## config.mk

```make
export PLATFORM = asap7
export DESIGN_NAME = dmem_arbiter
export DESIGN_NICKNAME = d
export VERILOG_FILES = /design/src/rtl/dmem_arbiter.sv
export SDC_FILE = /design/constraint.sdc
export NUM_CORES = 1
export LEC_CHECK = 0
export BUFFER_PORTS_ARGS = -buffer_cell BUFx4_ASAP7_75t_R
export CAP_MARGIN = 10
export CORE_UTILIZATION = 47
export CORNER = BC
export DETAILED_ROUTE_END_ITERATION = 10
export PLACE_DENSITY = 0.76
export SLEW_MARGIN = 20
export SYNTH_ARGS = -nofsm -noshare
export SYNTH_HDL_FRONTEND = slang
export SYNTH_SLANG_ARGS = --single-unit
export TNS_END_PERCENT = 30
```

## constraint.sdc

```tcl
# times in ps, capacitances in fF
create_clock -name clk -period 255 [get_ports clk]
set_input_delay 51 -clock clk [delete_from_list [all_inputs] [get_ports clk]]
set_output_delay 51 -clock clk [all_outputs]
set_load 2 [all_outputs]
```

## src/rtl/dmem_arbiter.sv

```systemverilog
// Purpose : shares the single-port data_memory between the CPU load/store port and the debug/loader port.
//           The CPU has fixed priority. After MAX_WAIT consecutive lost arbitrations the debug port gets a forced grant.
// Latency : request sampled at edge E, memory access in cycle E..E+1, ack pulse in cycle E+1..E+2.
// Backpres: a requester holds req and its fields until its ack; there is at most one access every 2 cycles.
// Ports   : cpu_* / dbg_* are the req/we/addr/wdata inputs and ack/rdata outputs of each requester;
//           mem_we/mem_addr/mem_wdata/mem_rdata connect to WE_dmem/alu_out/reg_out/mem_out;
//           busy is high in ACCESS; owner gives the port of the current or last access (0 = CPU, 1 = debug).
module dmem_arbiter #(
    parameter int unsigned ADDR_W   = 16,
    parameter int unsigned DATA_W   = 16,
    parameter int unsigned MAX_WAIT = 4
) (
    input  logic              clk,
    input  logic              rst_n,
    input  logic              cpu_req,
    input  logic              cpu_we,
    input  logic [ADDR_W-1:0] cpu_addr,
    input  logic [DATA_W-1:0] cpu_wdata,
    output logic              cpu_ack,
    output logic [DATA_W-1:0] cpu_rdata,
    input  logic              dbg_req,
    input  logic              dbg_we,
    input  logic [ADDR_W-1:0] dbg_addr,
    input  logic [DATA_W-1:0] dbg_wdata,
    output logic              dbg_ack,
    output logic [DATA_W-1:0] dbg_rdata,
    output logic              mem_we,
    output logic [ADDR_W-1:0] mem_addr,
    output logic [DATA_W-1:0] mem_wdata,
    input  logic [DATA_W-1:0] mem_rdata,
    output logic              busy,
    output logic              owner
);

    typedef enum logic {IDLE = 1'b0, ACCESS = 1'b1} state_t;

    localparam logic [3:0] WAIT_MAX = 4'(MAX_WAIT);

    state_t            state_q, state_d;
    logic [3:0]        wait_cnt_q, wait_cnt_d;
    logic              mem_we_q, mem_we_d;
    logic [ADDR_W-1:0] mem_addr_q, mem_addr_d;
    logic [DATA_W-1:0] mem_wdata_q, mem_wdata_d;
    logic              owner_q, owner_d;
    logic              cpu_ack_q, cpu_ack_d;
    logic              dbg_ack_q, dbg_ack_d;
    logic [DATA_W-1:0] cpu_rdata_q, cpu_rdata_d;
    logic [DATA_W-1:0] dbg_rdata_q, dbg_rdata_d;

    logic dbg_forced;
    logic grant_dbg;
    logic grant_cpu;

    always_comb begin
        // The debug port overrides the CPU only once it has lost MAX_WAIT arbitrations in a row.
        dbg_forced = dbg_req && (wait_cnt_q == WAIT_MAX);
        grant_dbg  = dbg_forced || (dbg_req && !cpu_req);
        grant_cpu  = cpu_req && !dbg_forced;

        state_d     = state_q;
        wait_cnt_d  = wait_cnt_q;
        mem_we_d    = mem_we_q;
        mem_addr_d  = mem_addr_q;
        mem_wdata_d = mem_wdata_q;
        owner_d     = owner_q;
        cpu_ack_d   = 1'b0;
        dbg_ack_d   = 1'b0;
        cpu_rdata_d = cpu_rdata_q;
        dbg_rdata_d = dbg_rdata_q;

        case (state_q)
            IDLE: begin
                if (grant_dbg) begin
                    mem_we_d    = dbg_we;
                    mem_addr_d  = dbg_addr;
                    mem_wdata_d = dbg_wdata;
                    owner_d     = 1'b1;
                    wait_cnt_d  = 4'd0;
                    state_d     = ACCESS;
                end else if (grant_cpu) begin
                    mem_we_d    = cpu_we;
                    mem_addr_d  = cpu_addr;
                    mem_wdata_d = cpu_wdata;
                    owner_d     = 1'b0;
                    state_d     = ACCESS;
                    if (!dbg_req) begin
                        wait_cnt_d = 4'd0;
                    end else if (wait_cnt_q != WAIT_MAX) begin
                        wait_cnt_d = wait_cnt_q + 4'd1;
                    end
                end else if (!dbg_req) begin
                    wait_cnt_d = 4'd0;
                end
            end
            ACCESS: begin
                // mem_* were stable through this cycle, so a write commits at this closing edge.
                mem_we_d = 1'b0;
                state_d  = IDLE;
                if (owner_q) begin
                    dbg_ack_d = 1'b1;
                    if (!mem_we_q) begin
                        dbg_rdata_d = mem_rdata;
                    end
                end else begin
                    cpu_ack_d = 1'b1;
                    if (!mem_we_q) begin
                        cpu_rdata_d = mem_rdata;
                    end
                end
            end
            default: state_d = IDLE;
        endcase
    end

    // Asynchronous reset drops mem_we immediately, so an in-flight write never commits.
    always_ff @(posedge clk or negedge rst_n) begin
        if (!rst_n) begin
            state_q     <= IDLE;
            wait_cnt_q  <= 4'd0;
            mem_we_q    <= 1'b0;
            mem_addr_q  <= '0;
            mem_wdata_q <= '0;
            owner_q     <= 1'b0;
            cpu_ack_q   <= 1'b0;
            dbg_ack_q   <= 1'b0;
            cpu_rdata_q <= '0;
            dbg_rdata_q <= '0;
        end else begin
            state_q     <= state_d;
            wait_cnt_q  <= wait_cnt_d;
            mem_we_q    <= mem_we_d;
            mem_addr_q  <= mem_addr_d;
            mem_wdata_q <= mem_wdata_d;
            owner_q     <= owner_d;
            cpu_ack_q   <= cpu_ack_d;
            dbg_ack_q   <= dbg_ack_d;
            cpu_rdata_q <= cpu_rdata_d;
            dbg_rdata_q <= dbg_rdata_d;
        end
    end

    assign busy      = (state_q == ACCESS);
    assign owner     = owner_q;
    assign mem_we    = mem_we_q;
    assign mem_addr  = mem_addr_q;
    assign mem_wdata = mem_wdata_q;
    assign cpu_ack   = cpu_ack_q;
    assign dbg_ack   = dbg_ack_q;
    assign cpu_rdata = cpu_rdata_q;
    assign dbg_rdata = dbg_rdata_q;

endmodule

```

**Word-level counts from Yosys, hierarchy flattened**

Index checks and enable logic that the tools add are counted.

- Input port bits: 86
- Output and inout bits: 69
- Bits in registers: 73

- Reduce and logical (&&, ||, !) cells: 11
- Equality and inequality tests: 5
- Bitwise gates (word level): 3
- $add $sub $neg: 1
- Multiplexer cells: 21

Operator list:

| kind | number |
|---|---|
| 16-bit two-way mux | 4 |
| 4-bit two-way mux | 5 |
| 1-bit two-way mux | 10 |
| 3-bit AND reduction | 3 |
| 3-bit by 1-bit != test with 1-bit output (second input constant) | 2 |
| 4-bit by 1-bit adder with 4-bit output (second input constant) | 1 |
| 4-bit by 3-bit equality test with 1-bit output (second input constant) | 1 |
| 4-bit by 3-bit != test with 1-bit output (second input constant) | 1 |
| 1-bit case mux with 2 select lines | 2 |
| 1-bit logical AND | 3 |
| 3-bit != test (second input constant) | 1 |
| 1-bit NOT | 3 |
| 1-bit zero test | 2 |
| 2-bit AND reduction | 1 |
| 2-bit nonzero test | 1 |
| 1-bit logical OR | 1 |

**Logic depth before layout (Yosys ltp)**

Gate-level depths: netlist of the first run.

- Depth after elaboration: 7
- Gate-level depth with buffers: 8

**Least setup slack after synthesis of the first run**

No wires, ideal clock.

- Path kind: input-to-reg
- From: in dbg_req
- To: reg mem_addr_q[0] (netlist: mem_addr[0])
- Arrival time: 153.2 ps
- Cell stages on the path: 8
- Setup time: 15.5 ps
- Slack: 86.3 ps
- Buffers on the path: 3
- Path through: BUFx3 > INVx3 > AO21x1 > BUFx6f > INVx5 > BUFx4f > OA21x2 > AOI22x1

- Longest elaborated chain between the ends: 5
- Elaborated cells on any way between the ends: 8
- Classes of those cells: 1 x mux; 7 x reduce/logical

Ends and longest elaborated chain:

| item | RTL line | RTL |
|---|---|---|
| start, declared | 21 | `input logic dbg_req,` |
| 1-bit logical AND | 56 | `dbg_forced = dbg_req && (wait_cnt_q == WAIT_MAX);` |
| 1-bit zero test | 58 | `grant_cpu = cpu_req && !dbg_forced;` |
| 1-bit logical AND | 58 |  |
| 2-bit nonzero test (no source line) | - |  |
| 2-bit AND reduction (no source line) | - |  |
| end signal, assigned | 132 | `mem_addr_q <= mem_addr_d;` |
| end, declared | 42 | `logic [ADDR_W-1:0] mem_addr_q, mem_addr_d;` |

Several ways; a longest one is shown, not always the timed one.
A chain may end at the register's enable or synchronous reset.

**Worst setup path after layout of the first run**

- From: reg state_q (netlist: busy)
- To: out busy

RTL lines:

| item | RTL line | RTL |
|---|---|---|
| start, declared | 39 | `state_t state_q, state_d;` |
| start signal, assigned | 129 | `state_q <= state_d;` |
| end, declared | 31 | `output logic busy,` |

No word-level cell between the ends.

==> results of run 1 <==
[layout make-up]
class | count | area, um^2 | share of cell area [%]
clock buffer | 11 | 1.225 | 1.562
clock inverter | 5 | 0.4666 | 0.5950
inverter | 78 | 3.558 | 4.537
multi-input combinational | 221 | 23.20 | 29.58
sequential | 73 | 27.67 | 35.29
tap | 80 | 2.333 | 2.975
tie | 73 | 3.193 | 4.072
timing repair buffer | 164 | 16.77 | 21.38
[per-layer routing]
layer  vias to the layer above  wire length, um  share of wire (%)
M7                           -                0                  0
M6                           0                0                  0
M5                           0               86                6.9
M4                          85              158                 13
M3                         327              589                 47
M2                        2285              412                 33
M1                        1663                -                  -
[path summary, 6_finish.rpt]
check | end | slack, ps | cells after the start | from
max in group asynchronous | mem_wdata[2] | 193 | 1 | rst_n
min in group asynchronous | cpu_rdata[6] | 28 | 1 | rst_n
min reg2reg | mem_wdata[12] | 38 | 1 | mem_wdata[12]
max | busy | 42 | 2 | busy
min | mem_addr[11] | 18 | 3 | cpu_addr[11]
max reg2reg | mem_we | 50 | 5 | busy
[cells in the mapped netlist, drive strengths merged]
| master | instances |
|---|---|
| INV | 78 |
| DFFASRHQN | 73 |
| AO21 | 34 |
| NOR2 | 34 |
| OA21 | 34 |
| NAND2 | 33 |
| AOI22 | 32 |
| OAI21 | 32 |
| BUF | 30 |
| AND2 | 4 |
| AND3 | 4 |
| AND4 | 2 |
| AND5 | 2 |
| AO221 | 2 |
| OR3 | 2 |
| OR4 | 2 |
| AO31 | 1 |
| AO32 | 1 |
| OA211 | 1 |
| OA31 | 1 |
| TIEHI | 1 |
[worst min-delay path: stages]
cell and delay [ps]:
BUFx4 16, OAI21x1 5, AOI22x1 7
[flip-flops by register name, summed over array words and instances, names as in the netlist]
register and count:
busy 1, cpu_ack 1, cpu_rdata 16, dbg_ack 1, dbg_rdata 16, mem_addr 16
mem_wdata 16, mem_we 1, owner 1, wait_cnt_q 4
[cells by family (layout without fill, tap and decap cells)]
family / count (synthesis) / count (layout) / synth area share, %
flip-flops: 73 / 73 / 48.27
buffers and inverters: 108 / 258 / 11.19
AND/OR/NAND/NOR: 83 / 83 / 12.87
other: 1 / 73 / 0.07630
AO/OA/AOI/OAI: 138 / 138 / 27.59
[power by group]
part	switching (uW)	leakage (uW)	internal [uW]
Clock	166	0.00132	129
Sequential	96.0	0.00851	543
Combinational	297	0.0278	379
[metrics by stage]
stage / area (um^2) / hold WS [ps] / setup slack [ps] / total power [uW]
6_report: 78.41 / 18.07 / 42.38 / 1610
5_1_grt: 78.41 / 15.75 / 36.50 / 1669
4_1_cts: 78.41 / 17.08 / 42.68 / 1621
3_5_place_dp: 76.72 / 38.39 / 57.87 / 1331
3_3_place_gp: 76.72 / 38.21 / 60.99 / 1323
2_1_floorplan: 60.48 / 34.10 / 86.25 / 1034
==> flow_summary.yaml, run 1 <==
run_status:
  outcome: "complete, no violations"
drt:
  ant_nets: 0
  viasPerCell: 6.184
  wl_per_cell_um: 1.770
  drtPass1Iterations: 3
  totalWireLength_mm: 1.248
  vias: 4360
  initialDrtViolationCount: 177
  route.detailed.drc: 0
clock_network:
  cts_setup_buffers: 0
  numCtsBuffers: 9
  cts_tree: "built"
  clk_pin_slew_ps: 19
  clockBufferDepth: 2
  cts_root_buffer: "BUFx4"
  worstSkewPairLatency_ps: 47
  cts_hold_buf: 0
  clkSinkCount: 73
  cts_resized: 0
  htree_num_levels: 3
worst_setup_path:
  crit_family: "flip-flops"
  cp_slowest_stage_delay_ps: 71
  worstSetupPathType: "register to output pin"
  cp_max_fo: 10
  crit_chain: "INVx5 > BUFx4"
  arrival_ps: 162
  cpMaxStageDelayCell: "DFFASRHQNx1"
  cp_num_buf_inv: 2
  cp-end-kind: "output pin"
  cp-start-kind: "register"
  worst-endpoint-required_ps: 204
floorplan:
  dieHeight_um: 13.04
  core_um2: 119.0
  io_pins: 155
  dieArea_um2: 170.1
  die-width_um: 13.04
  num_rows: 40
  start_util_pct: 48.19
place:
  dp_hpwl_um: 952.1
  port_buffers: 154
  place.gp.congestion: 0.5385
  placed_cells: 689
global_routing:
  grt_pass1_vias: 4246
  grt_overflow_total: 0
  globalRoutem4Util_pct: 4.000
  m2_usage_pct: 19.34
  grt_pass1_wl_mm: 1.999
  track_usage_pct: 9.190
  grt_max_degree: 74
  grt-busiest-layer: "M2"
  globalRoutem3Util_pct: 17.72
cells_and_area:
  fillCellCount: 655
  antenna_cells: 0
  final_cell_mix: "BUFx4 (163), INVx1 (75), DFFASRHQNx1 (73), TIEHIx1 (73)"
  final_common_cell: "BUFx4"
  instances_no_fill: 705
  layout.nets: 706
  final_core_util_pct: 65.91
  drive_gt1_share_pct: 35.84
  areaGrowthSynthToFinish_pct: 36.77
yosys:
  seq_area_frac_synth_pct: 48.27
  yosysUniqueCellTypes: 26
  ys_ff_latch: 73
  yosysWarnings: 1
  syn_avg_cell_area_um2: 0.1423
  synth_top_area_cell: "DFFASRHQNx1"
  synthCells: 403
  synthTopCellsByArea: "DFFASRHQNx1 (48%), AOI22x1 (8.1%), OAI21x1 (6.5%), OA21x2 (6.1%), INVx1 (5.7%)"
  yosysTopAreaCellShare_pct: 48.27
  synthesis.area_um2: 57.33
pwr:
  powerDensity_nw_per_um2: 20530
  vdd_drop_max_uv: 12270
  p_leak_uw: 0.03764
job:
  drv_cap: 0
timing:
  finalSetupTns_ps: 0
  slew_headroom_pct: 54.72
  setup-violations-final: 0
  fin_crit_sh_pct: 83.38
  slew_viol_final: 0
  period_needed_ps: 212.6
  fmaxAchievable_ghz: 4.703
  clock_skew_ps: 2.878
  rsz0062_at_grt: "no"
  finalHoldViolCount: 0
  worst_pin_slew_ps: 144.9
hold_path:
  min_path_type: "input pin to register"
Power figures use the tool's default switching activity.
==> inputs of run 2 (changes only) <==
--- a/config.mk
+++ b/config.mk
@@ -5,12 +5,13 @@
 export SDC_FILE = /design/constraint.sdc
 export NUM_CORES = 1
 export LEC_CHECK = 0
+export ABC_AREA = 1
 export BUFFER_PORTS_ARGS = -buffer_cell BUFx4_ASAP7_75t_R
 export CAP_MARGIN = 10
 export CORE_UTILIZATION = 47
 export CORNER = BC
 export DETAILED_ROUTE_END_ITERATION = 10
-export PLACE_DENSITY = 0.76
+export PLACE_DENSITY = 0.79
 export SLEW_MARGIN = 20
 export SYNTH_ARGS = -nofsm -noshare
 export SYNTH_HDL_FRONTEND = slang
==> constraint.sdc (replaced) <==
# times in ps, capacitances in fF
create_clock -name clk -period 175 [get_ports clk]
set_input_delay 35 -clock clk [delete_from_list [all_inputs] [get_ports clk]]
set_output_delay 35 -clock clk [all_outputs]
set_load 2 [all_outputs]
==> flow_summary.yaml, run 2 <==
worst_setup_path:
  worstSetupPathType: "register to register"
  reg2reg_slack_ps: 0.5
  cp_max_fo: 32
  cp-start-kind: "register"
  arrival_ps: 207
  worst-endpoint-required_ps: 208
  cp-end-kind: "register"
  crit_start: "busy"
  r2r-start: "busy"
  r2r_cells: 7
  r2r-end: "dbg_rdata[8]"
pwr:
  powerDensity_nw_per_um2: 30620
  p_leak_uw: 0.03747
  vdd_drop_max_uv: 16260
drt:
  vias: 4161
  drtPass1Iterations: 3
  ant_nets: 0
  wl_per_cell_um: 1.648
  initialDrtViolationCount: 62
  viasPerCell: 5.747
  totalWireLength_mm: 1.193
  route.detailed.drc: 0
run_status:
  outcome: "complete, no violations"
clock_network:
  clkSinkCount: 73
  numCtsBuffers: 9
  clockBufferDepth: 2
  clk_pin_slew_ps: 19
  cts_tree: "built"
  htree_num_levels: 3
  worstSkewPairLatency_ps: 47
  cts_root_buffer: "BUFx4"
floorplan:
  start_util_pct: 47.97
  die-width_um: 12.99
  dieHeight_um: 12.99
  io_pins: 155
  core_um2: 118.4
  num_rows: 40
  dieArea_um2: 168.8
yosys:
  synth.most_common_cell: "INVx1"
  synthTopCellsByArea: "DFFASRHQNx1 (49%), AOI21x1 (14%), NOR2x1 (11%), INVx1 (6.6%), NAND2x1 (5.4%)"
  synthesis.area_um2: 56.79
  synthCells: 406
  yosysTopAreaCellShare_pct: 48.73
  yosysUniqueCellTypes: 26
  synth_top_area_cell: "DFFASRHQNx1"
  yosys_most_used_dff: "DFFASRHQNx1"
  ys_ff_latch: 73
  yosysWarnings: 1
  synth-async-reset-ratio_pct: 100.0
  seq_area_frac_synth_pct: 48.73
  syn_avg_cell_area_um2: 0.1399
  netlist_top_cells_count: "INVx1 (86), DFFASRHQNx1 (73), NOR2x1 (71)"
timing:
  setup-violations-final: 0
  slew_headroom_pct: 75.88
  finalHoldViolCount: 0
  layout_setup_ws_ps: 0.4951
  worst_pin_slew_ps: 77.19
  clock_skew_ps: 3.271
  slew_viol_final: 0
  rsz0062_at_grt: "yes"
  fin_crit_sh_pct: 99.72
  fmaxAchievable_ghz: 5.731
  period_needed_ps: 174.5
cells_and_area:
  fillCellCount: 645
  antenna_cells: 0
  instances_no_fill: 724
  areaGrowthSynthToFinish_pct: 38.33
  final_common_cell: "BUFx4"
  final_cell_mix: "BUFx4 (161), INVx1 (86), DFFASRHQNx1 (73), TIEHIx1 (73), NOR2x1 (71)"
  layout.nets: 725
  final_cell_area_um2: 78.56
  drive_gt1_share_pct: 31.21
global_routing:
  track_usage_pct: 8.899
  grt_max_degree: 33
  grt_pass1_vias: 4108
  grt_pass1_wl_mm: 1.920
  grt_overflow_total: 0
place:
  place_area_um2: 76.56
  port_buffers: 154
  dp_hpwl_um: 940.6
  placed_cells: 705
  place.gp.congestion: 0.5293
  dp_slack_ps: 9.582
job:
  drv_cap: 0
hold_path:
  min_path_type: "input pin to async pin"
[run 2: changes by cell type in the layout (fill, tap and decap cells not counted), moves of 4 or more]
cell     change
INVx3        +4
AOI21x1     +66
INVx1       +11
OA21x2      -33
OAI21x1     -29
NOR2x1      +37
AND3x1       -4
AOI22x1     -32
[run 2: cells by family (layout without fill, tap and decap cells)]
logic type	count (synthesis)	in the layout	synth area share, %
xor+xnor	3	3	0.8472
compound gates	104	104	19.59
simple gates	117	117	18.61
flops	73	73	48.73
other cells	1	73	0.07702
buf+inv	108	274	12.14
[run 2: timing repair]
item	in CTS	in global routing
hold endpoints to repair	27	0
resized for setup	2	2
setup buffers	1	1
setup endpoints to repair	3	5
hold buffers	1	0
pin swaps	0	0
[run 2: per-layer routing]
layer / vias to the layer above / wire, um / track usage [%] / part of all wire, %
M7: - / 0 / 0 / 0
M6: 0 / 0 / 0 / 0
M5: 0 / 57 / 3.312 / 4.8
M4: 70 / 197 / 5.480 / 17
M3: 298 / 515 / 15.86 / 43
M2: 2179 / 423 / 19.81 / 35
M1: 1614 / - / - / -
[run 2: area by class of cell]
class / instances / area, um^2 / area share [%]
Multi-Input combinational cell: 224 / 22.18 / 28.23
Timing Repair Buffer: 169 / 17.51 / 22.29
Clock buffer: 10 / 1.152 / 1.466
Tap cell: 80 / 2.333 / 2.970
Inverter: 89 / 4.024 / 5.122
Sequential cell: 73 / 27.67 / 35.23
Tie cell: 73 / 3.193 / 4.065
Clock inverter: 6 / 0.4957 / 0.6310
[run 2: worst max path at each step]
stage,cells past startpoint,to
after floorplan,6,mem_we
after global placement,6,mem_wdata[11]
after detailed placement,6,mem_wdata[2]
after CTS,2,mem_we
after global routing,7,dbg_rdata[6]
final,7,dbg_rdata[8]
[run 2: critical path, cell delays in order (launching register included)]
cell,delay [ps]
DFFASRHQNx1,44
BUFx3,18
BUFx3,18
NOR2x2,11
NAND2x2,8
BUFx10,21
NOR2x1,13
AO21x1,13
[run 2: power by group]
group          total (uW)  leakage, uW  switching [uW]  internal, uW
clock network         423      0.00127             241           182
logic                1090       0.0277             534           552
registers             896      0.00853            68.4           828
[run 2: through the flow]
step                setup TNS (ps)  util (%)  hold WS, ps  power (uW)
global placement                 0     64.67        44.09        1989
global route               -0.3597     66.35        3.108        2489
CTS                              0     66.22        3.850        2419
floorplan                        0         -        18.10        1553
detailed placement               0     64.67        44.59        1999
finish                           0     66.35        3.891        2406
==> inputs of run 3 (changes only) <==
--- a/config.mk
+++ b/config.mk
@@ -6,12 +6,13 @@
 export NUM_CORES = 1
 export LEC_CHECK = 0
 export ABC_AREA = 1
-export BUFFER_PORTS_ARGS = -buffer_cell BUFx4_ASAP7_75t_R
 export CAP_MARGIN = 10
 export CORE_UTILIZATION = 47
 export CORNER = BC
 export DETAILED_ROUTE_END_ITERATION = 10
-export PLACE_DENSITY = 0.79
+export DONT_BUFFER_PORTS = 1
+export GPL_TIMING_DRIVEN = 0
+export PLACE_DENSITY = 0.67
 export SLEW_MARGIN = 20
 export SYNTH_ARGS = -nofsm -noshare
 export SYNTH_HDL_FRONTEND = slang
==> flow_summary.yaml, run 3 (synthesis results as in run 2) <==
hold_path:
  worstHoldStart: "dbg_wdata[2]"
  min_path_type: "input pin to register"
  hold_depth: 3
  hold_path_end: "mem_wdata[2]"
cells_and_area:
  multi_input_area_um2: 22.18
  areaGrowthSynthToFinish_pct: 31.14
  final_core_util_pct: 62.91
  antenna_cells: 0
  seqCellArea_um2: 27.67
  final_cell_mix: "BUFx2 (126), INVx1 (86), DFFASRHQNx1 (73), TIEHIx1 (73), NOR2x1 (71)"
  layout.nets: 707
  instances_no_fill: 706
  final_common_cell: "BUFx2"
  fillCellCount: 587
  final_cell_area_um2: 74.47
  drive_gt1_share_pct: 29.23
place:
  placed_cells: 558
  dp_hpwl_um: 852.9
  port_buffers: 0
  place.gp.congestion: 0.5347
  dp_slack_ps: -1.654
  place_area_um2: 62.27
floorplan:
  start_util_pct: 47.97
  num_rows: 40
  dieArea_um2: 168.8
  die-width_um: 12.99
  dieHeight_um: 12.99
  io_pins: 155
  core_um2: 118.4
drt:
  ant_nets: 0
  route.detailed.drc: 0
  wl_per_cell_um: 1.746
  initialDrtViolationCount: 61
  vias: 4118
  totalWireLength_mm: 1.233
  viasPerCell: 5.833
  drtPass1Iterations: 3
global_routing:
  grt_overflow_total: 0
  grt_pass1_vias: 4110
  grt_max_degree: 74
  grt_pass1_wl_mm: 1.967
  track_usage_pct: 9.215
clock_network:
  cts_root_buffer: "BUFx4"
  numCtsBuffers: 9
  clockBufferDepth: 2
  clkSinkCount: 73
  cts_tree: "built"
  worstSkewPairLatency_ps: 48
  clk_pin_slew_ps: 17
  htree_num_levels: 3
timing:
  setup-violations-final: 0
  fin_crit_sh_pct: 97.51
  slew_headroom_pct: 79.65
  finalHoldViolCount: 0
  clock_skew_ps: 3.423
  slew_viol_final: 0
  worst_pin_slew_ps: 65.12
  period_needed_ps: 170.6
  rsz0062_at_grt: "yes"
  layout_setup_ws_ps: 4.351
  fmaxAchievable_ghz: 5.860
worst_setup_path:
  worst-endpoint-required_ps: 209
  cp_slowest_stage_delay_ps: 56
  reg2reg_slack_ps: 4
  cp-end-kind: "register"
  cpMaxStageDelayCell: "DFFASRHQNx1"
  r2r-end: "mem_addr[8]"
  crit_family: "flip-flops"
  cp-start-kind: "register"
  cp_max_fo: 10
  worstSetupPathType: "register to register"
  arrival_ps: 204
  r2r_cells: 6
  r2r-start: "wait_cnt_q[1]"
  cp_num_buf_inv: 1
  crit_chain: "AND2x2 > NAND2x1 > AOI21x1 > BUFx6f > NAND2x1 > AOI21x1"
pwr:
  finalPower_uw: 2168
  vdd_drop_max_uv: 14650
  p_leak_uw: 0.03366
  powerDensity_nw_per_um2: 29110
run_status:
  outcome: "complete, no violations"
job:
  drv_cap: 0
## run 3: stage by stage
step	hold WS, ps	TNS, ps
after CTS	0.08297	0
after global placement	19.46	0
final	1.597	0
after global routing	0.02386	-8.992
after floorplan	18.10	0
after detailed placement	19.78	-13.76
## run 3: worst max path at each step
stage | slack (ps) | to | depth (start not counted) | startpoint
after global placement | 0.2 | mem_wdata[10] | 6 | wait_cnt_q[1]
after floorplan | 13 | mem_we | 6 | wait_cnt_q[1]
after CTS | 1 | mem_addr[0] | 7 | wait_cnt_q[2]
after global routing | -2 | mem_addr[0] | 6 | wait_cnt_q[1]
after detailed placement | -2 | mem_addr[0] | 6 | wait_cnt_q[1]
final | 4 | mem_addr[8] | 6 | wait_cnt_q[1]
## run 3: layer usage
layer / vias to the layer above / GRT usage [%] / wire, um
M7: - / 0 / 0
M6: 0 / 0 / 0
M5: 0 / 3.683 / 73
M4: 80 / 4.307 / 184
M3: 295 / 17.21 / 566
M2: 2165 / 20.65 / 410
M1: 1578 / - / -
## run 3: worst register-to-register path: stages, from the launching register on
cell and delay [ps]:
DFFASRHQNx1 56, AND2x2 22, NAND2x1 8, AOI21x1 24, BUFx6f 25, NAND2x1 12
AOI21x1 10
## run 3: what timing repair did
item | 4_1_cts | 5_1_grt
setup endpoints to repair | 31 | 30
setup buffers | 4 | 3
hold buffers | 110 | 13
hold endpoints to repair | 106 | 25
resized for setup | 0 | 3
pin swaps | 1 | 1
## run 3: final cells by class
cell class | count | area share [%]
flip-flops and latches | 73 | 37.16
multi-input cells | 224 | 29.78
repair buffers | 132 | 13.80
inverters | 89 | 5.384
tie cells | 73 | 4.287
plain buffers | 19 | 3.994
well taps | 80 | 3.132
clock buffers | 13 | 2.114
clock inverters | 3 | 0.3524
## run 3: where the power goes
group	total (uW)	internal [uW]	switching, uW	leakage (uW)
Sequential	899	828	70.9	0.00853
Combinational	809	307	502	0.0237
Clock	460	230	230	0.00146
Total	2170	1370	803	0.0337
